===== src/rtl/arbiter_bus_lv1_lv2.sv =====
// Shared lv1<->lv2 bus arbiter.
// One processor-side owner at a time, picked round-robin. While the owner
// holds the bus, snoop responders on other cores are granted one at a time
// with a single idle cycle between snoop grants. A hold counter flags owners
// that keep the bus for TIMEOUT_CYC cycles; the grant itself is never revoked.
module arbiter_bus_lv1_lv2 #(
    parameter int NUM_CORES   = 4,
    parameter int CORE_ID_WID = 2,
    parameter int TIMEOUT_CYC = 1024,
    parameter int TMR_WID     = 11
) (
    input  logic                   clk,
    input  logic                   rst_n,
    input  logic [NUM_CORES-1:0]   bus_lv1_lv2_req_proc,
    input  logic [NUM_CORES-1:0]   bus_lv1_lv2_req_snoop,
    output logic [NUM_CORES-1:0]   bus_lv1_lv2_gnt_proc,
    output logic [NUM_CORES-1:0]   bus_lv1_lv2_gnt_snoop,
    output logic [CORE_ID_WID-1:0] proc_owner,
    output logic                   arb_timeout
);

    localparam logic [1:0] ST_IDLE  = 2'd0;
    localparam logic [1:0] ST_PROC  = 2'd1;
    localparam logic [1:0] ST_SNOOP = 2'd2;

    localparam logic [TMR_WID-1:0] HOLD_MAX = TMR_WID'(TIMEOUT_CYC);

    logic [1:0]             state_q,     state_d;
    logic [CORE_ID_WID-1:0] rr_ptr_q,    rr_ptr_d;
    logic [CORE_ID_WID-1:0] owner_q,     owner_d;
    logic [CORE_ID_WID-1:0] snp_q,       snp_d;      // current snoop grantee
    logic [CORE_ID_WID-1:0] snp_ptr_q,   snp_ptr_d;  // where the next snoop search starts
    logic [NUM_CORES-1:0]   gnt_proc_q,  gnt_proc_d;
    logic [NUM_CORES-1:0]   gnt_snoop_q, gnt_snoop_d;
    logic [TMR_WID-1:0]     hold_q,      hold_d;
    logic                   timeout_q,   timeout_d;
    logic [NUM_CORES-1:0]   snp_mask;

    // Index after idx, wrapping at NUM_CORES (works for non power-of-two counts).
    function automatic logic [CORE_ID_WID-1:0] next_idx(input logic [CORE_ID_WID-1:0] idx);
        return (int'(idx) == NUM_CORES - 1) ? '0 : idx + 1'b1;
    endfunction

    function automatic logic [NUM_CORES-1:0] onehot(input logic [CORE_ID_WID-1:0] idx);
        logic [NUM_CORES-1:0] r;
        for (int i = 0; i < NUM_CORES; i++) r[i] = (i == int'(idx));
        return r;
    endfunction

    // First set bit of v at or after start, wrapping; scanned backwards so the
    // closest candidate to start is the last one written.
    function automatic logic [CORE_ID_WID-1:0] rr_pick(input logic [NUM_CORES-1:0]   v,
                                                       input logic [CORE_ID_WID-1:0] start);
        logic [CORE_ID_WID-1:0] r;
        int k;
        r = '0;
        for (int i = NUM_CORES - 1; i >= 0; i--) begin
            k = (int'(start) + i) % NUM_CORES;
            if (v[k]) r = CORE_ID_WID'(k);
        end
        return r;
    endfunction

    // The owner can never be its own snoop responder.
    assign snp_mask = bus_lv1_lv2_req_snoop & ~onehot(owner_q);

    // Next-state, grant and hold-counter logic.
    always_comb begin
        state_d     = state_q;
        rr_ptr_d    = rr_ptr_q;
        owner_d     = owner_q;
        snp_d       = snp_q;
        snp_ptr_d   = snp_ptr_q;
        gnt_proc_d  = gnt_proc_q;
        gnt_snoop_d = gnt_snoop_q;
        hold_d      = hold_q;
        timeout_d   = 1'b0;

        case (state_q)
            ST_IDLE: begin
                // Snoop requests are ignored here: no snoop without an owner.
                gnt_proc_d  = '0;
                gnt_snoop_d = '0;
                hold_d      = '0;
                if (|bus_lv1_lv2_req_proc) begin
                    owner_d    = rr_pick(bus_lv1_lv2_req_proc, rr_ptr_q);
                    gnt_proc_d = onehot(owner_d);
                    snp_ptr_d  = next_idx(owner_d);
                    hold_d     = TMR_WID'(1);
                    state_d    = ST_PROC;
                end
            end
            ST_PROC: begin
                if (!bus_lv1_lv2_req_proc[owner_q]) begin
                    // Release; IDLE then serves as the one-cycle bus turnaround.
                    gnt_proc_d = '0;
                    rr_ptr_d   = next_idx(owner_q);
                    hold_d     = '0;
                    state_d    = ST_IDLE;
                end else if (|snp_mask) begin
                    snp_d       = rr_pick(snp_mask, snp_ptr_q);
                    gnt_snoop_d = onehot(snp_d);
                    state_d     = ST_SNOOP;
                end
            end
            ST_SNOOP: begin
                // The owner keeps gnt_proc until the snoop finishes, even if it
                // has already dropped its request; PROC then releases it.
                if (!bus_lv1_lv2_req_snoop[snp_q]) begin
                    gnt_snoop_d = '0;
                    snp_ptr_d   = next_idx(snp_q);
                    state_d     = ST_PROC;
                end
            end
            default: begin
                gnt_proc_d  = '0;
                gnt_snoop_d = '0;
                hold_d      = '0;
                state_d     = ST_IDLE;
            end
        endcase

        // Count grant cycles while the owner keeps the bus, saturating.
        if (state_q != ST_IDLE && (|gnt_proc_d))
            hold_d = (hold_q == HOLD_MAX) ? hold_q : hold_q + 1'b1;

        // Registered pulse lands in the grant cycle where the count first hits the limit.
        timeout_d = (|gnt_proc_d) && (hold_d == HOLD_MAX) && (hold_q != HOLD_MAX);
    end

    // State and output registers; reset drops every grant immediately.
    always_ff @(posedge clk or negedge rst_n) begin
        if (!rst_n) begin
            state_q     <= ST_IDLE;
            rr_ptr_q    <= '0;
            owner_q     <= '0;
            snp_q       <= '0;
            snp_ptr_q   <= '0;
            gnt_proc_q  <= '0;
            gnt_snoop_q <= '0;
            hold_q      <= '0;
            timeout_q   <= 1'b0;
        end else begin
            state_q     <= state_d;
            rr_ptr_q    <= rr_ptr_d;
            owner_q     <= owner_d;
            snp_q       <= snp_d;
            snp_ptr_q   <= snp_ptr_d;
            gnt_proc_q  <= gnt_proc_d;
            gnt_snoop_q <= gnt_snoop_d;
            hold_q      <= hold_d;
            timeout_q   <= timeout_d;
        end
    end

    assign bus_lv1_lv2_gnt_proc  = gnt_proc_q;
    assign bus_lv1_lv2_gnt_snoop = gnt_snoop_q;
    assign proc_owner            = owner_q;
    assign arb_timeout           = timeout_q;

endmodule


===== config.mk =====
export PLATFORM = ihp-sg13g2
export DESIGN_NAME = arbiter_bus_lv1_lv2
export DESIGN_NICKNAME = d
export VERILOG_FILES = /design/src/rtl/arbiter_bus_lv1_lv2.sv
export SDC_FILE = /design/constraint.sdc
export NUM_CORES = 1
export LEC_CHECK = 0
export BUFFER_PORTS_ARGS = -buffer_cell sg13g2_buf_2
export CAP_MARGIN = 20
export CORE_ASPECT_RATIO = 0.75
export CORE_MARGIN = 18
export CORE_UTILIZATION = 31
export CTS_BUF_LIST = sg13g2_buf_8
export CTS_CLUSTER_DIAMETER = 60
export DETAILED_ROUTE_END_ITERATION = 6
export HOLD_SLACK_MARGIN = 0.12
export PLACE_DENSITY = 0.52
export RECOVER_POWER = 100
export SYNTH_ARGS = -nofsm -noshare
export SYNTH_HDL_FRONTEND = slang
export SYNTH_SLANG_ARGS = --single-unit

===== constraint.sdc =====
create_clock -name clk -period 3.4 [get_ports clk]
set_input_delay 0.51 -clock clk [delete_from_list [all_inputs] [get_ports clk]]
set_output_delay 0.51 -clock clk [all_outputs]
set_load 0.01 [all_outputs]

===== ihp-sg13g2_excerpts/config.mk =====
# From ihp-sg13g2/config.mk (excerpt)
# A value set with ?= is a default, which the design's own settings replace.
export DONT_USE_CELLS += \
sg13g2_lgcp_1 \
sg13g2_sighold \
sg13g2_slgcp_1 \
sg13g2_dfrbp_2
export MIN_ROUTING_LAYER    ?= Metal2
export MAX_ROUTING_LAYER    ?= Metal5

===== ihp-sg13g2_excerpts/tech.lef =====
# From ihp-sg13g2/lef/sg13g2_tech.lef (excerpt)
LAYER Metal1
  TYPE ROUTING ;
  DIRECTION HORIZONTAL ;
  PITCH 0.42 ;
  WIDTH 0.16 ;
END Metal1
LAYER Metal2
  TYPE ROUTING ;
  DIRECTION VERTICAL ;
  PITCH 0.48 ;
  WIDTH 0.20 ;
END Metal2
LAYER Metal3
  TYPE ROUTING ;
  DIRECTION HORIZONTAL ;
  PITCH 0.42 ;
  WIDTH 0.20 ;
END Metal3
LAYER Metal4
  TYPE ROUTING ;
  DIRECTION VERTICAL ;
  PITCH 0.48 ;
  WIDTH 0.20 ;
END Metal4
LAYER Metal5
  TYPE ROUTING ;
  DIRECTION HORIZONTAL ;
  PITCH 0.42 ;
  WIDTH 0.20 ;
END Metal5
# From ihp-sg13g2/lef/sg13g2_stdcell.lef (excerpt)
SITE CoreSite
  CLASS CORE ;
  SIZE 0.48 BY 3.78 ;
END CoreSite

===== ihp-sg13g2_excerpts/setRC.tcl =====
# From ihp-sg13g2/setRC.tcl (excerpt)
# kohm/um and pF/um, for estimates until the routed wires are extracted.
set_layer_rc -layer Metal2 -resistance 2.53519E-03 -capacitance 1.69121E-04
set_layer_rc -layer Metal3 -resistance 1.54329E-03 -capacitance 1.82832E-04
set_layer_rc -layer Metal4 -resistance 6.31424E-04 -capacitance 1.66454E-04
set_layer_rc -layer Metal5 -resistance 6.84051E-04 -capacitance 8.57431E-05
set_wire_rc -signal -resistance 2.07259E-03 -capacitance 1.73072E-04
set_wire_rc -clock -resistance 2.48603E-03 -capacitance 1.44812E-04

===== ihp-sg13g2_excerpts/cells.lib =====
/* Parts of the Liberty data used for synthesis and timing (excerpt, values as in the source).
   Cells: for some kinds of gate, the type with the most instances after synthesis of the first run.
   Some cells of the worst setup path after synthesis of the first run are included. Some of that
   path's arcs have their delay table, in full. Of an arc's conditions, only those that set its
   delay on the path are kept. The other tables are samples, cut to their first index points.
   Everything else is left out. */
/* ihp-sg13g2/lib/sg13g2_stdcell_typ_1p20V_25C.lib */
library (sg13g2_stdcell_typ_1p20V_25C) {
  delay_model : table_lookup;
  capacitive_load_unit (1,pf);
  leakage_power_unit : "1pW";
  time_unit : "1ns";
  voltage_unit : "1V";
  input_threshold_pct_fall : 50;
  input_threshold_pct_rise : 50;
  nom_temperature : 25;
  nom_voltage : 1.2;
  output_threshold_pct_fall : 50;
  output_threshold_pct_rise : 50;
  slew_lower_threshold_pct_fall : 20;
  slew_lower_threshold_pct_rise : 20;
  slew_upper_threshold_pct_fall : 80;
  slew_upper_threshold_pct_rise : 80;
  operating_conditions (sg13g2_stdcell_typ_1p20V_25C) {
    process : 1;
    temperature : 25;
    voltage : 1.2;
  }
  power_lut_template (POWER_7x7ds1) {
    variable_1 : input_transition_time;
    variable_2 : total_output_net_capacitance;
  }
  lu_table_template (TIMING_DELAY_7x7ds1) {
    variable_1 : input_net_transition;
    variable_2 : total_output_net_capacitance;
  }
  power_lut_template (passive_POWER_7x1ds1) {
    variable_1 : input_transition_time;
  }
  cell (sg13g2_a221oi_1) {
    area : 14.5152;
    pin (Y) {
      direction : "output";
      function : "!((A1*A2)+(B1*B2)+C1)";
      timing () {
        related_pin : "B1";
        timing_sense : negative_unate;
        timing_type : combinational;
        when : "(A1 * !A2 * B2 * !C1)";
        cell_rise (TIMING_DELAY_7x7ds1) {
          index_1 ("0.0186, 0.0966, 0.174, 0.3294, 0.6408, 1.263, 2.5074");
          index_2 ("0.001, 0.0234, 0.039, 0.0648, 0.108, 0.18, 0.3");
          values ( \
            "0.0954356, 0.296232, 0.433787, 0.660945, 1.04095, 1.67418, 2.72955", \
            "0.122105, 0.32595, 0.464102, 0.691878, 1.0722, 1.70558, 2.76193", \
            "0.141586, 0.351917, 0.490416, 0.718543, 1.0994, 1.73289, 2.78956", \
            "0.169938, 0.40228, 0.54362, 0.772564, 1.15366, 1.78748, 2.84372", \
            "0.207464, 0.48954, 0.64349, 0.881386, 1.26593, 1.90095, 2.95675", \
            "0.254606, 0.618826, 0.801697, 1.06937, 1.4767, 2.12261, 3.17955", \
            "0.323366, 0.80188, 1.03714, 1.36095, 1.83484, 2.5348, 3.6255" \
          );
        }
      }
    }
    pin (A1) {
      direction : "input";
      capacitance : 0.00296655;
    }
    pin (A2) {
      direction : "input";
      capacitance : 0.00300247;
    }
    pin (B1) {
      direction : "input";
      capacitance : 0.00292453;
    }
    pin (B2) {
      direction : "input";
      capacitance : 0.00302059;
    }
    pin (C1) {
      direction : "input";
      capacitance : 0.0028559;
    }
  }
  cell (sg13g2_buf_8) {
    area : 23.5872;
    pin (X) {
      direction : "output";
      function : "A";
      timing () {
        related_pin : "A";
        timing_sense : positive_unate;
        timing_type : combinational;
        cell_rise (TIMING_DELAY_7x7ds1) {
          index_1 ("0.0186, 0.0966, 0.174, 0.3294, 0.6408, 1.263, 2.5074");
          index_2 ("0.001, 0.1872, 0.312, 0.5184, 0.864, 1.44, 2.4");
          values ( \
            "0.0558704, 0.128711, 0.172578, 0.244419, 0.365035, 0.565099, 0.898737", \
            "0.0936785, 0.167695, 0.211413, 0.283443, 0.403843, 0.604508, 0.938082", \
            "0.118276, 0.194256, 0.23788, 0.309986, 0.430223, 0.630608, 0.964049", \
            "0.153844, 0.234287, 0.277558, 0.348997, 0.468887, 0.668695, 1.00243", \
            "0.202884, 0.292883, 0.335451, 0.406911, 0.526009, 0.725633, 1.05896", \
            "0.269509, 0.377137, 0.419155, 0.489546, 0.608051, 0.806617, 1.13888", \
            "0.359444, 0.487487, 0.536873, 0.606497, 0.725066, 0.923544, 1.25452" \
          );
        }
      }
    }
    pin (A) {
      direction : "input";
      capacitance : 0.00856578;
    }
  }
  cell (sg13g2_dfrbpq_1) {
    area : 48.9888;
    cell_leakage_power : 510.516;
    pin (Q) {
      direction : "output";
      function : "IQ";
    }
    pin (CLK) {
      direction : "input";
      capacitance : 0.00276968;
      internal_power () {
        rise_power (passive_POWER_7x1ds1) {
          index_1 ("0.0186, 0.0966, 0.174");
          values ( \
            "0.0110468, 0.0106605, 0.0106869" \
          );
        }
      }
    }
    pin (D) {
      direction : "input";
      capacitance : 0.00141962;
    }
    pin (RESET_B) {
      direction : "input";
      capacitance : 0.00508666;
    }
    ff (IQ,IQN) {
      clear : "RESET_B'";
      clocked_on : "CLK";
      next_state : "D";
    }
  }
  cell (sg13g2_inv_1) {
    area : 5.4432;
    cell_leakage_power : 63.0032;
    pin (Y) {
      direction : "output";
      function : "!(A)";
    }
    pin (A) {
      direction : "input";
      capacitance : 0.00286745;
    }
  }
  cell (sg13g2_nand2_1) {
    area : 7.2576;
    cell_leakage_power : 81.2456;
    pin (Y) {
      direction : "output";
      function : "!(A*B)";
    }
    pin (A) {
      direction : "input";
      capacitance : 0.00288593;
    }
    pin (B) {
      direction : "input";
      capacitance : 0.00297812;
    }
  }
  cell (sg13g2_nand3b_1) {
    area : 12.7008;
    pin (Y) {
      direction : "output";
      function : "!(!A_N*B*C)";
      timing () {
        related_pin : "C";
        timing_sense : negative_unate;
        timing_type : combinational;
        cell_fall (TIMING_DELAY_7x7ds1) {
          index_1 ("0.0186, 0.0966, 0.174, 0.3294, 0.6408, 1.263, 2.5074");
          index_2 ("0.001, 0.0234, 0.039, 0.0648, 0.108, 0.18, 0.3");
          values ( \
            "0.0602347, 0.196311, 0.289526, 0.443685, 0.701302, 1.13078, 1.84671", \
            "0.0852217, 0.226951, 0.320666, 0.475036, 0.733121, 1.16292, 1.87931", \
            "0.10193, 0.253028, 0.347963, 0.502714, 0.761096, 1.19073, 1.90678", \
            "0.125252, 0.297875, 0.3982, 0.556315, 0.81563, 1.24579, 1.96327", \
            "0.156048, 0.372453, 0.48493, 0.655241, 0.923731, 1.35708, 2.07363", \
            "0.194118, 0.488339, 0.623842, 0.820704, 1.115, 1.57035, 2.29791", \
            "0.252543, 0.653643, 0.835225, 1.07949, 1.42691, 1.93549, 2.71271" \
          );
        }
      }
    }
    pin (A_N) {
      direction : "input";
      capacitance : 0.00222256;
    }
    pin (B) {
      direction : "input";
      capacitance : 0.00297309;
    }
    pin (C) {
      direction : "input";
      capacitance : 0.00298984;
    }
  }
  cell (sg13g2_nor2_1) {
    area : 7.2576;
    cell_leakage_power : 82.9235;
    pin (Y) {
      direction : "output";
      function : "!(A+B)";
    }
    pin (A) {
      direction : "input";
      capacitance : 0.00304068;
    }
    pin (B) {
      direction : "input";
      capacitance : 0.00291906;
    }
  }
  cell (sg13g2_o21ai_1) {
    area : 9.072;
    cell_leakage_power : 126.64;
    pin (Y) {
      direction : "output";
      function : "!((A1+A2)*B1)";
      internal_power () {
        related_pin : "B1";
        rise_power (POWER_7x7ds1) {
          index_1 ("0.0186, 0.0966, 0.174");
          index_2 ("0.001, 0.0234, 0.039");
          values ( \
            "0.00172614, 0.00224959, 0.00224182", \
            "0.00156982, 0.00200902, 0.00204874", \
            "0.00172095, 0.00186158, 0.00200056" \
          );
        }
      }
    }
    pin (A1) {
      direction : "input";
      capacitance : 0.00337155;
    }
    pin (A2) {
      direction : "input";
      capacitance : 0.0033406;
    }
    pin (B1) {
      direction : "input";
      capacitance : 0.00320963;
    }
  }
}

**Yosys cells after proc, flatten, opt, wreduce, memory -nomap -nowiden**

Index checks and enable logic that the tools add are counted.

- Register bits: 30
- Bits of input ports: 10
- Output and inout port bits: 11
- Logic and storage cells: 146

- $add $sub $neg: 10
- $lt $le $gt $ge: 10
- Eq/ne operators: 22
- Muxes and demuxes: 62
- Bitwise operators: 9
- Reductions and logical operators: 24

Operators with widths:

| cell | count |
|---|---|
| 2-to-1 mux 2 bit | 22 |
| 2-to-1 mux 11 bit | 3 |
| one-hot mux 11 bit (3 select lines) | 1 |
| < comparator 3 x 4 -> 1 bit (second input constant) | 6 |
| == test 11 bit (second input constant) | 2 |
| binary-select mux 1 bit (select 2 bit) | 10 |
| 2-to-1 mux 4 bit | 5 |
| 2-to-1 mux 1 bit | 17 |
| == test 2 bit (first input constant) | 6 |
| < comparator 2 x 3 -> 1 bit (second input constant) | 4 |
| one-hot mux 4 bit (3 select lines) | 1 |
| AND reduction 3 bit | 4 |
| OR reduction 2 bit | 6 |
| OR reduction 4 bit | 3 |
| adder 11 x 1 -> 11 bit (second input constant) | 1 |
| inequality test 11 bit (second input constant) | 1 |
| adder 2 x 1 -> 2 bit (second input constant) | 5 |
| adder 2 bit (second input constant) | 4 |
| == test 2 x 1 -> 1 bit (second input constant) | 4 |
| zero test 2 bit | 4 |
| inequality test 2 bit (second input constant) | 4 |
| one-hot mux 4 bit (2 select lines) | 1 |
| AND 1 bit (first input constant) | 6 |
| == test 1 x 2 -> 1 bit (first input constant) | 3 |
| other kinds (10) | 14 |

**Depth between registers and ports, before layout**

Gate-level depths: netlist of the first run.

- Word-level depth: 21
- Gate-level depth with buffers: 7
- Depth with buffers taken out: 6

**Worst setup path after synthesis of the first run**

Ideal clock, no wire load.

- Path kind: input to register
- Start point: input bus_lv1_lv2_req_snoop[2]
- End point: register gnt_snoop_q[0], in the netlist bus_lv1_lv2_gnt_snoop[0]
- Setup time: 0.130 ns
- Arrival time: 1.224 ns
- Required time: 3.270 ns
- Slack: 2.046 ns
- Stages on the path: 7
- Buffers on the path: 1
- Cell sequence: buf_8 > nand3b_1 > a221oi_1 > a21oi_1 > o21ai_1 > nand3_1 > o21ai_1

- Longest elaborated chain between the ends: 15
- Elaborated cells on any way between the ends: 29
- Classes of those cells: eq/ne: 2; mux: 23; bitwise: 1; reduce/logical: 3

Ends and longest elaborated chain:

| item | line | RTL |
|---|---|---|
| start: declaration | 15 | `input logic [NUM_CORES-1:0] bus_lv1_lv2_req_snoop,` |
| AND 4 bit | 65 | `assign snp_mask = bus_lv1_lv2_req_snoop & ~onehot(owner_q);` |
| binary-select mux 1 bit (select 2 bit) | 59 | `if (v[k]) r = CORE_ID_WID'(k);` |
| 2-to-1 mux 1 bit (implied by the code) (2 in series) | 59 |  |
| 2-to-1 mux 2 bit (4 in series) | 59 |  |
| 2-to-1 mux 2 bit | 100 | `end else if (\|snp_mask) begin` |
| 2-to-1 mux 2 bit | 94 | `if (!bus_lv1_lv2_req_proc[owner_q]) begin` |
| 2-to-1 mux 2 bit | 79 | `case (state_q)` |
| zero test 2 bit | 46 | `for (int i = 0; i < NUM_CORES; i++) r[i] = (i == int'(idx));` |
| 2-to-1 mux 4 bit | 100 |  |
| 2-to-1 mux 4 bit | 94 |  |
| one-hot mux 4 bit (2 select lines) | 79 |  |
| end signal: assignment | 150 | `gnt_snoop_q <= gnt_snoop_d;` |
| end: declaration | 34 | `logic [NUM_CORES-1:0] gnt_snoop_q, gnt_snoop_d;` |

Parallel ways exist; a longest one is shown, timed or not. The select of a mux whose other input is x is not followed.
A chain may end at the register's enable or synchronous reset.

**Final worst setup path of the first run**

- Start point: input bus_lv1_lv2_req_proc[1]
- End point: register snp_ptr_q[1]

- Longest elaborated chain between the ends: 13
- Elaborated cells on any way between the ends: 25
- Classes of those cells: add/sub: 1; eq/ne: 2; mux: 20; reduce/logical: 2

Ends and longest elaborated chain:

| item | line | RTL |
|---|---|---|
| start: declaration | 14 | `input logic [NUM_CORES-1:0] bus_lv1_lv2_req_proc,` |
| binary-select mux 1 bit (select 2 bit) | 59 |  |
| 2-to-1 mux 1 bit (implied by the code) (2 in series) | 59 |  |
| 2-to-1 mux 2 bit (4 in series) | 59 |  |
| 2-to-1 mux 2 bit | 85 | `if (\|bus_lv1_lv2_req_proc) begin` |
| 2-to-1 mux 2 bit | 79 |  |
| adder 2 x 1 -> 2 bit / == test 2 x 1 -> 1 bit (equally long branches) | 41 | `return (int'(idx) == NUM_CORES - 1) ? '0 : idx + 1'b1;` |
| 2-to-1 mux 2 bit | 41 |  |
| 2-to-1 mux 2 bit | 85 |  |
| one-hot mux 2 bit (2 select lines) | 79 |  |
| end signal: assignment | 148 | `snp_ptr_q <= snp_ptr_d;` |
| end: declaration | 32 | `logic [CORE_ID_WID-1:0] snp_ptr_q, snp_ptr_d;` |

Parallel ways exist; a longest one is shown, timed or not. The select of a mux whose other input is x is not followed.

**The excerpt's cells in the synthesized netlist of the first run**

Cells by type:

| cell type | count | total area (µm²) |
|---|---|---|
| dfrbpq_1 | 30 | 1,469.7 |
| o21ai_1 | 26 | 235.9 |
| nor2_1 | 17 | 123.4 |
| nand2_1 | 16 | 116.1 |
| inv_1 | 12 | 65.3 |
| a221oi_1 | 4 | 58.1 |
| buf_8 | 3 | 70.8 |
| nand3b_1 | 3 | 38.1 |
| types not in the excerpt (28) | 109 | 1,289.9 |
| total | 220 | 3,467.2 |

**Slew, load and delay along the worst setup path after synthesis of the first run**

Ideal clock, no wire load.

- Path kind: input to register
- Input arrival: 0.5100 ns

Arc by arc:

| cell type | timing arc | edges | input transition (ns) | output load (pF) | cell delay (ns) | arrival at the output (ns) |
|---|---|---|---|---|---|---|
| buf_8 | A->X | rise->rise | 0.0000 | 0.0287 | 0.0576 | 0.5676 |
| nand3b_1 | C->Y | rise->fall | 0.0269 | 0.0029 | 0.0747 | 0.6423 |
| a221oi_1 | B1->Y | fall->rise | 0.0535 | 0.0091 | 0.1806 | 0.8229 |
| a21oi_1 | B1->Y | rise->fall | 0.1830 | 0.0032 | 0.0663 | 0.8892 |
| o21ai_1 | A2->Y | fall->rise | 0.0588 | 0.0060 | 0.1092 | 0.9984 |
| nand3_1 | C->Y | rise->fall | 0.0996 | 0.0088 | 0.1330 | 1.1314 |
| o21ai_1 | A2->Y | fall->rise | 0.1019 | 0.0014 | 0.0923 | 1.2238 |

- Arrival time: 1.2238 ns
- Required time: 3.2700 ns
- Slack: 2.0463 ns

==> out/metrics.cfg, run 1 <==
[pwr]
switchingPower_mw=0.491
p_comb_share_pct=36.4
p_per_area_nw_per_um2=414
power.internal_mw=1.09
ir_worst_vdd_uv=3090
leakagePower_nw=435
power_frac_seq_pct=45.0
total_power_mw=1.58
p_sw_share_pct=31.1
p_clk_share_pct=18.6

[critical_path]
cp_cell_sequence=buf_1, o21ai_1, a221oi_1, xor2_1, a221oi_1, a21o_1
crit_path_max_incr_delay_ns=0.42
cp.required_ns=3.45
worstSetupPathType=in -> reg
crit_fanout=6
critPathMostFrequentCell=a221oi_1
cp-start-kind=input pin
crit_family=compound AO/OA/AOI/OAI gates
cp-end-kind=flip-flop
crit_buf_inv=1
arrival_ns=1.58
r2r-start=snp_ptr_q[1]
crit_slowest_cell=a221oi_1
r2r_cells=8
r2r_end=bus_lv1_lv2_gnt_snoop[0]
regToRegSetupSlack_ns=1.93

[logic_synthesis]
yosysMostFrequentCell=dfrbpq_1
synth-seq-cells=30
synth.avg_cell_area_um2=15.8
synthTopCellsByCount=dfrbpq_1, o21ai_1, nor2_1
synth_cell_types=36
ys_warn_count=1
synth_area_um2=3470
yosys.area.top_type_share_pct=42.4
synth_nets=230
syn_inst=220
yosys-top-cells-area=dfrbpq_1, o21ai_1, nor2_1
ys.flop_type=dfrbpq_1
yosysSeqAreaShare_pct=42.4
synth_top_area_cell=dfrbpq_1

[drt]
drtPass1Iterations=3
post_drt_wl_per_cell_um=23.8
ant_nets=0
first_iter_violations=64
wl_um=6110
viasPerCell=6.19
detail_route.drc_violations=0
vias=1584

[clocking]
cts_hold_buf=0
cts.path.max_buffers=2
htree_num_levels=3
postCtsSetupBuffers=0
numCtsBuffers=9
cts-root-buf=buf_8
cts_tree=built
ctsResizeCount=0
clk_pin_slew_ns=0.02
cts_sinks=30
clock_latency_ns=0.17

[timing]
slew_violations=0
hold_viol=0
setup_viol=0
drv_fanout=0
tightest_slew_ns=0.475
fin_skew_ns=0.00170
slew-limit-headroom_pct=81.1
whs_ns=0.287
setup_slack_ns=1.87
post-route-period-util_pct=45.1
final.setup.tns_ns=0
rsz0062_at_grt=no
period_needed_ns=1.53
clock.fmax_mhz=652

[global_routing]
grt_pass1_wl_um=10500
grt-ovfl-total=0
grt_pass1_vias=1769
grt_usage_pct=4.56
grt_max_degree=9
antenna_found_initial=0

[floorplanning]
die-area_um2=20200
num_rows=23
die_h_um=128
tap_cells=0
coreArea_um2=10600
initial_core_util_pct=32.8
top_level_ports=21
die_x_um=158

[hold_path]
hold_class=reg -> reg
hold_path.startpoint=bus_lv1_lv2_gnt_snoop[3]
worstHoldEndpoint=bus_lv1_lv2_gnt_snoop[3]
hold_path_depth=2

[layout]
syn_to_final_growth_pct=10.1
fin_cells=256
postLayoutCoreUtil_pct=36.2
finalInstanceArea_um2=3820
fin_nets=266
diodes=0
final_layout_size_suffix_gt1_share_pct=9.77

[placed_design]
place_congestion=0.486
place_hpwl_um=4750
dp_slack_ns=1.73
placed_cells=245
place_area_um2=3620
numPortBuffers=20

[flow_run]
maxCapViolations=0

[outcome]
status=completed

[cells in the final DEF (no fill, tap or decap), types with 6 or more instances in the layout]
cell and count:
nor2_1 17, nor2b_1 9, xor2_1 8, nand2b_1 10, buf_1 27, buf_8 9
inv_1 14, dfrbpq_1 30, o21ai_1 26, nand2_1 16, nand3_1 9, buf_2 6
a21o_1 8, a21oi_1 11
[layout make-up]
| cell class | count | area, um^2 |
|---|---|---|
| Clock buffer | 9 | 212 |
| Sequential cell | 30 | 1470 |
| Timing Repair Buffer | 33 | 250 |
| Multi-Input combinational cell | 169 | 1800 |
| Fill cell | 703 | 6740 |
| Clock inverter | 2 | 10.9 |
| Inverter | 13 | 72.6 |
[sequential cells by signal, indices dropped and copies added (netlist names)]
name	count
bus_lv1_lv2_gnt_snoop	4
snp_q	2
state_q	2
hold_q	11
arb_timeout	1
snp_ptr_q	2
bus_lv1_lv2_gnt_proc	4
proc_owner	2
rr_ptr_q	2
[worst max path at each step]
stage                                   startpoint                  endpoint  slack (ns)  depth (start not counted)
after global placement     bus_lv1_lv2_req_proc[1]              snp_ptr_q[1]        1.72                          6
after floorplan           bus_lv1_lv2_req_snoop[2]  bus_lv1_lv2_gnt_snoop[0]        2.05                          7
after detailed placement  bus_lv1_lv2_req_snoop[2]  bus_lv1_lv2_gnt_snoop[0]        1.73                          8
final                      bus_lv1_lv2_req_proc[1]              snp_ptr_q[1]        1.87                          6
after CTS                  bus_lv1_lv2_req_proc[1]              snp_ptr_q[1]        1.92                          6
after global routing                  snp_ptr_q[1]  bus_lv1_lv2_gnt_snoop[2]        1.70                          8
[power groups by stage]
| stage | logic (mW) | registers, mW | clock network (mW) |
|---|---|---|---|
| floorplan | 0.462 | 0.704 | 0 |
| global placement | 0.586 | 0.715 | 0 |
| detailed placement | 0.583 | 0.717 | 0 |
| CTS | 0.587 | 0.713 | 0.301 |
| global route | 0.652 | 0.728 | 0.317 |
| finish | 0.574 | 0.711 | 0.294 |
[per-layer routing]
layer | up-vias | GRT usage [%] | part of all wire, % | routed length, um
Metal5 | - | 0 | 0 | 0
Metal1 | 865 | - | - | -
Metal4 | 0 | 0 | 0.082 | 5
Metal2 | 717 | 9.53 | 46 | 2820
Metal3 | 2 | 8.76 | 54 | 3280
[worst register-to-register path, stage by stage (launching register included)]
cell,delay [ns]
dfrbpq_1,0.23
buf_1,0.16
buf_1,0.16
nand3b_1,0.10
a221oi_1,0.22
a21oi_1,0.08
o21ai_1,0.12
nand3_1,0.16
o21ai_1,0.11
[kinds of logic (layout without fill, tap and decap cells)]
logic type | count (synthesis) | in the layout | share of synthesized area [%]
simple gates | 94 | 94 | 25.2
compound gates | 54 | 54 | 16.0
flops | 30 | 30 | 42.4
buf+inv | 21 | 57 | 5.65
xor+xnor | 13 | 13 | 5.44
mux | 8 | 8 | 5.39
Note: power is estimated with default switching activity, not from simulation.
==> run 2: changes to the inputs <==
--- a/config.mk
+++ b/config.mk
@@ -14,7 +14,7 @@
 export CTS_CLUSTER_DIAMETER = 60
 export DETAILED_ROUTE_END_ITERATION = 6
 export HOLD_SLACK_MARGIN = 0.12
-export PLACE_DENSITY = 0.52
+export PLACE_DENSITY = 0.54
 export RECOVER_POWER = 100
 export SYNTH_ARGS = -nofsm -noshare
 export SYNTH_HDL_FRONTEND = slang
==> constraint.sdc (replaced) <==
create_clock -name clk -period 1.4 [get_ports clk]
set_input_delay 0.21 -clock clk [delete_from_list [all_inputs] [get_ports clk]]
set_output_delay 0.21 -clock clk [all_outputs]
set_load 0.01 [all_outputs]
==> out/metrics.cfg, run 2 (synthesized netlist as in run 1, its figures left out) <==
[clocking]
cts_sinks=30
cts.path.max_buffers=2
cts_hold_buf=0
clock_latency_ns=0.17
cts_tree=built
clk_pin_slew_ns=0.02
numCtsBuffers=9
htree_num_levels=3
cts-root-buf=buf_8

[critical_path]
cp-end-kind=flip-flop
path_depth=8
r2r_cells=8
cp_cell_sequence=buf_1, nand2b_1, o21ai_1, buf_1, a21o_1, a22oi_1, nand3_1, o21ai_1
crit_buf_inv=2
crit_start=snp_ptr_q[1]
cp.required_ns=1.43
crit_path_max_incr_delay_ns=0.23
r2r-start=snp_ptr_q[1]
cp-start-kind=flip-flop
arrival_ns=1.29
crit_family=compound AO/OA/AOI/OAI gates
crit_slowest_cell=dfrbpq_1
worstSetupPathType=reg -> reg
crit_fanout=6

[drt]
ant_nets=0
wl_um=6130
detail_route.drc_violations=0
viasPerCell=6.11
first_iter_violations=46
post_drt_wl_per_cell_um=23.1
drtPass1Iterations=4
vias=1626

[placed_design]
place_area_um2=3690
place_congestion=0.479
numPortBuffers=20
place_hpwl_um=4800

[pwr]
p_per_area_nw_per_um2=1010
leakagePower_nw=434
ir_worst_vdd_uv=8620
total_power_mw=3.94

[layout]
layout_commonest_cell=buf_1
nFillCells=676
fin_nets=276
regMostFlops=hold_q
largest_reg_flops=11
diodes=0
final_layout_size_suffix_gt1_share_pct=12.0
syn_to_final_growth_pct=12.9
layout_common_cells=buf_1, dfrbpq_1, o21ai_1
finalInstanceArea_um2=3920

[timing]
final.setup.tns_ns=0
period_needed_ns=1.26
slew-limit-headroom_pct=90.1
drv_fanout=0
tightest_slew_ns=0.247
post-route-period-util_pct=89.9
fin_skew_ns=0.00265
clock.fmax_mhz=795
setup_viol=0
slew_violations=0
hold_viol=0

[floorplanning]
num_rows=23
die-area_um2=20200
top_level_ports=21
initial_core_util_pct=32.8
die_x_um=158
tap_cells=0
coreArea_um2=10600
die_h_um=128

[hold_path]
hold_path.startpoint=bus_lv1_lv2_gnt_snoop[1]
hold_class=reg -> reg
hold_path_depth=2

[flow_run]
maxCapViolations=0

[global_routing]
grt_usage_pct=4.45
grt_max_degree=9
grt_pass1_vias=1737
grt_pass1_wl_um=10100
antenna_found_initial=0
grt-ovfl-total=0

[outcome]
status=completed

-- run 2: changes by cell type in the layout (fill, tap and decap cells not counted) --
cell and delta:
buf_1 +3, buf_2 +5, buf_4 +1, buf_8 +1, dfrbpq_1 -2, dfrbpq_2 +2
nor2b_1 +1, nor2b_2 -1, nor3_1 +1, nor3_2 -1
-- run 2: tightest hold or removal path, delay by kind of cell (launching register included) --
kind	cells	cell delay (ns)
flip-flops	1	0.17
AO/OA/AOI/OAI	2	0.09
-- run 2: per-layer routing --
metal   up-vias  global-route usage [%]  wire (um)
Metal1      883                       -          -
Metal3       10                    8.76       3340
Metal5        -                       0          0
Metal4        0                       0         48
Metal2      733                    9.03       2740
-- run 2: metrics by stage --
step           setup slack [ns]  hold slack, ns  util, %  cells
2_1_floorplan             0.259           0.263        -    220
3_3_place_gp              0.130           0.284     35.0    252
3_5_place_dp             0.0928           0.278     35.0    252
4_1_cts                  0.0836           0.288     37.1    263
5_1_grt                -0.00495           0.305     37.1    266
6_report                  0.142           0.291     37.1    266
-- run 2: report_power, final --
group | switching, mW | total (mW) | internal (mW)
clock network | 0.250 | 0.725 | 0.474
registers | 0.190 | 1.72 | 1.53
logic | 0.773 | 1.49 | 0.714
total | 1.21 | 3.94 | 2.72
-- run 2: worst paths after layout --
kind / to / slack, ns
max in group asynchronous: hold_q[4] / 0.64
min: bus_lv1_lv2_gnt_snoop[1] / 0.29
min in group asynchronous: hold_q[7] / 0.37
min reg2reg: bus_lv1_lv2_gnt_snoop[1] / 0.29
max: bus_lv1_lv2_gnt_snoop[2] / 0.14
max reg2reg: bus_lv1_lv2_gnt_snoop[2] / 0.14
-- run 2: layout make-up --
type / instances / area (um^2) / share of cell area (%)
repair buffers: 43 / 356 / 9.08
inverters: 13 / 72.6 / 1.85
clock inverters: 2 / 10.9 / 0.278
flip-flops and latches: 30 / 1470 / 37.6
multi-input cells: 169 / 1790 / 45.7
clock buffers: 9 / 212 / 5.42
-- run 2: timing repair --
item | 4_1_cts | 5_1_grt
gates resized for setup | 0 | 4
setup endpoints to repair | 0 | 3
setup buffers | 0 | 3
==> run 3: changes to the inputs <==
--- a/config.mk
+++ b/config.mk
@@ -5,6 +5,7 @@
 export SDC_FILE = /design/constraint.sdc
 export NUM_CORES = 1
 export LEC_CHECK = 0
+export ABC_AREA = 1
 export BUFFER_PORTS_ARGS = -buffer_cell sg13g2_buf_2
 export CAP_MARGIN = 20
 export CORE_ASPECT_RATIO = 0.75
==> out/metrics.cfg, run 3 <==
[outcome]
status=finished with violations
violations=negative setup slack

[drt]
vias=2074
first_iter_violations=66
post_drt_wl_per_cell_um=17.8
detail_route.drc_violations=0
wl_um=7170
viasPerCell=5.16
drtPass1Iterations=4
ant_nets=0

[critical_path]
worstSetupPathType=reg -> reg
arrival_ns=1.76
cp-end-kind=flip-flop
cp.required_ns=1.46
critPathMostFrequentCell=buf_1
cp-start-kind=flip-flop
crit_family=buffers and inverters
crit_fanout=7
crit_buf_inv=11
crit_slowest_cell=dfrbpq_2
crit_path_max_incr_delay_ns=0.25
cp_cell_sequence=buf_2, xnor2_1, nor2_2, nor2_2, nand2_2, nand3_1, nand2_2, o21ai_1, buf_1, buf_1, buf_1, buf_1, buf_1, buf_1, buf_1, buf_1, buf_1, buf_1

[layout]
regMostFlops=hold_q
diodes=0
layout_commonest_cell=buf_1
largest_reg_flops=11
syn_to_final_growth_pct=35.3
finalInstanceArea_um2=4750
fin_nets=407
final_layout_size_suffix_gt1_share_pct=21.1
layout_common_cells=buf_1, nand2_1, inv_1

[timing]
slew-limit-headroom_pct=90.5
rsz0062_at_grt=yes
fin_skew_ns=0.00474
period_needed_ns=1.70
post-route-period-util_pct=121
slew_violations=0
setup_slack_ns=-0.301
hold_viol=0
tightest_slew_ns=0.237
setup_viol=17
final.setup.tns_ns=-2.74
clock.fmax_mhz=588
drv_fanout=0

[logic_synthesis]
synth_top_area_cell=dfrbpq_1
yosysMostFrequentCell=nand2_1
ys_warn_count=1
synth_xor_area_share_pct=2.07
synth.avg_cell_area_um2=12.6
synth_mux_area_share_pct=0
synth_area_um2=3510
synth_comb_area_leader=simple AND/OR/NAND/NOR gates
synth-seq-cells=30
synthTopCellsByCount=nand2_1, inv_1, dfrbpq_1
synth_compound_area_share_pct=13.3
yosysSeqAreaShare_pct=41.8
ys.flop_type=dfrbpq_1
yosys.area_share.simple_pct=34.1
synth_cell_types=26
synth_nets=288
syn_inst=278
yosys-top-cells-area=dfrbpq_1, nand2_1, o21ai_1
yosys.area.top_type_share_pct=41.8

[floorplanning]
initial_core_util_pct=31.7
die-area_um2=20400
num_rows=24
die_h_um=128
die_x_um=159
tap_cells=0
coreArea_um2=11100
top_level_ports=21

[clocking]
htree_num_levels=3
clk_pin_slew_ns=0.03
cts_tree=built
clock_latency_ns=0.17
numCtsBuffers=9
cts_sinks=30
cts-root-buf=buf_8
cts.path.max_buffers=2

[pwr]
ir_worst_vdd_uv=14800
leakagePower_nw=416
p_per_area_nw_per_um2=995

[flow_run]
maxCapViolations=0

[placed_design]
place_hpwl_um=5350
numPortBuffers=20
place_congestion=0.477
place_area_um2=4140

[global_routing]
grt_util_metal4_pct=0
grt_pass1_wl_um=11500
grt_use_metal3_pct=8.91
grt_max_degree=9
antenna_found_initial=0
grt-ovfl-total=0
grt_usage_pct=4.95
busiest_layer=Metal2
gr-usage-metal2_pct=11.2
grt_pass1_vias=2163

[hold_path]
hold_class=reg -> reg

run 3: area by class of cell:
class,instances,area (um^2)
clock buffer,9,212
clock inverter,7,38.1
fill,732,6350
inverter,44,254
multi-input combinational,201,1870
sequential,30,1480
timing repair buffer,111,905
run 3: path summary, 6_finish.rpt:
kind	slack, ns	start	endpoint	cells after the start
worst max-delay path	-0.30	rr_ptr_q[0]	bus_lv1_lv2_gnt_proc[3]	18
worst min-delay path	0.29	bus_lv1_lv2_gnt_snoop[1]	bus_lv1_lv2_gnt_snoop[1]	2
worst max register to register	-0.30	rr_ptr_q[0]	bus_lv1_lv2_gnt_proc[3]	18
worst min register to register	0.29	bus_lv1_lv2_gnt_snoop[1]	bus_lv1_lv2_gnt_snoop[1]	2
max in group asynchronous	0.73	rst_n	rr_ptr_q[0]	2
min in group asynchronous	0.37	rst_n	hold_q[5]	1
run 3: power breakdown:
group,total [mW],internal [mW],switching [mW]
clock network,0.758,0.486,0.272
logic,2.31,1.04,1.27
registers,1.66,1.51,0.151
run 3: cells by family after synthesis:
kind of cell,Yosys count
xor+xnor,5
flops,30
compound gates,51
buf+inv,47
simple gates,145
run 3: per-layer routing:
layer   routed length (um)  part of all wire (%)
Metal2                3720                    52
Metal3                3410                    48
Metal4                  42                  0.59
Metal5                   0                     0
run 3: through the flow:
stage | std cells | utilization (%) | hold slack [ns] | power (mW) | setup WS, ns
final | 402 | 42.8 | 0.293 | 4.73 | -0.301
after global routing | 402 | 42.8 | 0.314 | 5.10 | -0.420
after CTS | 388 | 40.6 | 0.276 | 4.42 | -0.240
after detailed placement | 359 | 37.3 | 0.290 | 3.54 | -0.296
after global placement | 359 | 37.3 | 0.293 | 3.53 | -0.269
after floorplan | 278 | - | 0.289 | 2.85 | -0.113
run 3: repair_timing:
item | CTS | global route
hold endpoints to repair | 0 | 0
gates resized for setup | 6 | 44
setup buffers | 13 | 14
hold buffers | 0 | 0
pin swaps | 5 | 15
setup endpoints to repair | 14 | 19
run 3: worst reg2reg max path, stage by stage (launching register included):
cell and delay, ns:
dfrbpq_2 0.25, buf_2 0.13, xnor2_1 0.10, nor2_2 0.06
nor2_2 0.06, nand2_2 0.06, nand3_1 0.05, nand2_2 0.07
o21ai_1 0.14, buf_1 0.10, buf_1 0.06, buf_1 0.07
buf_1 0.06, buf_1 0.06, buf_1 0.07, buf_1 0.06
buf_1 0.06, buf_1 0.06, buf_1 0.06
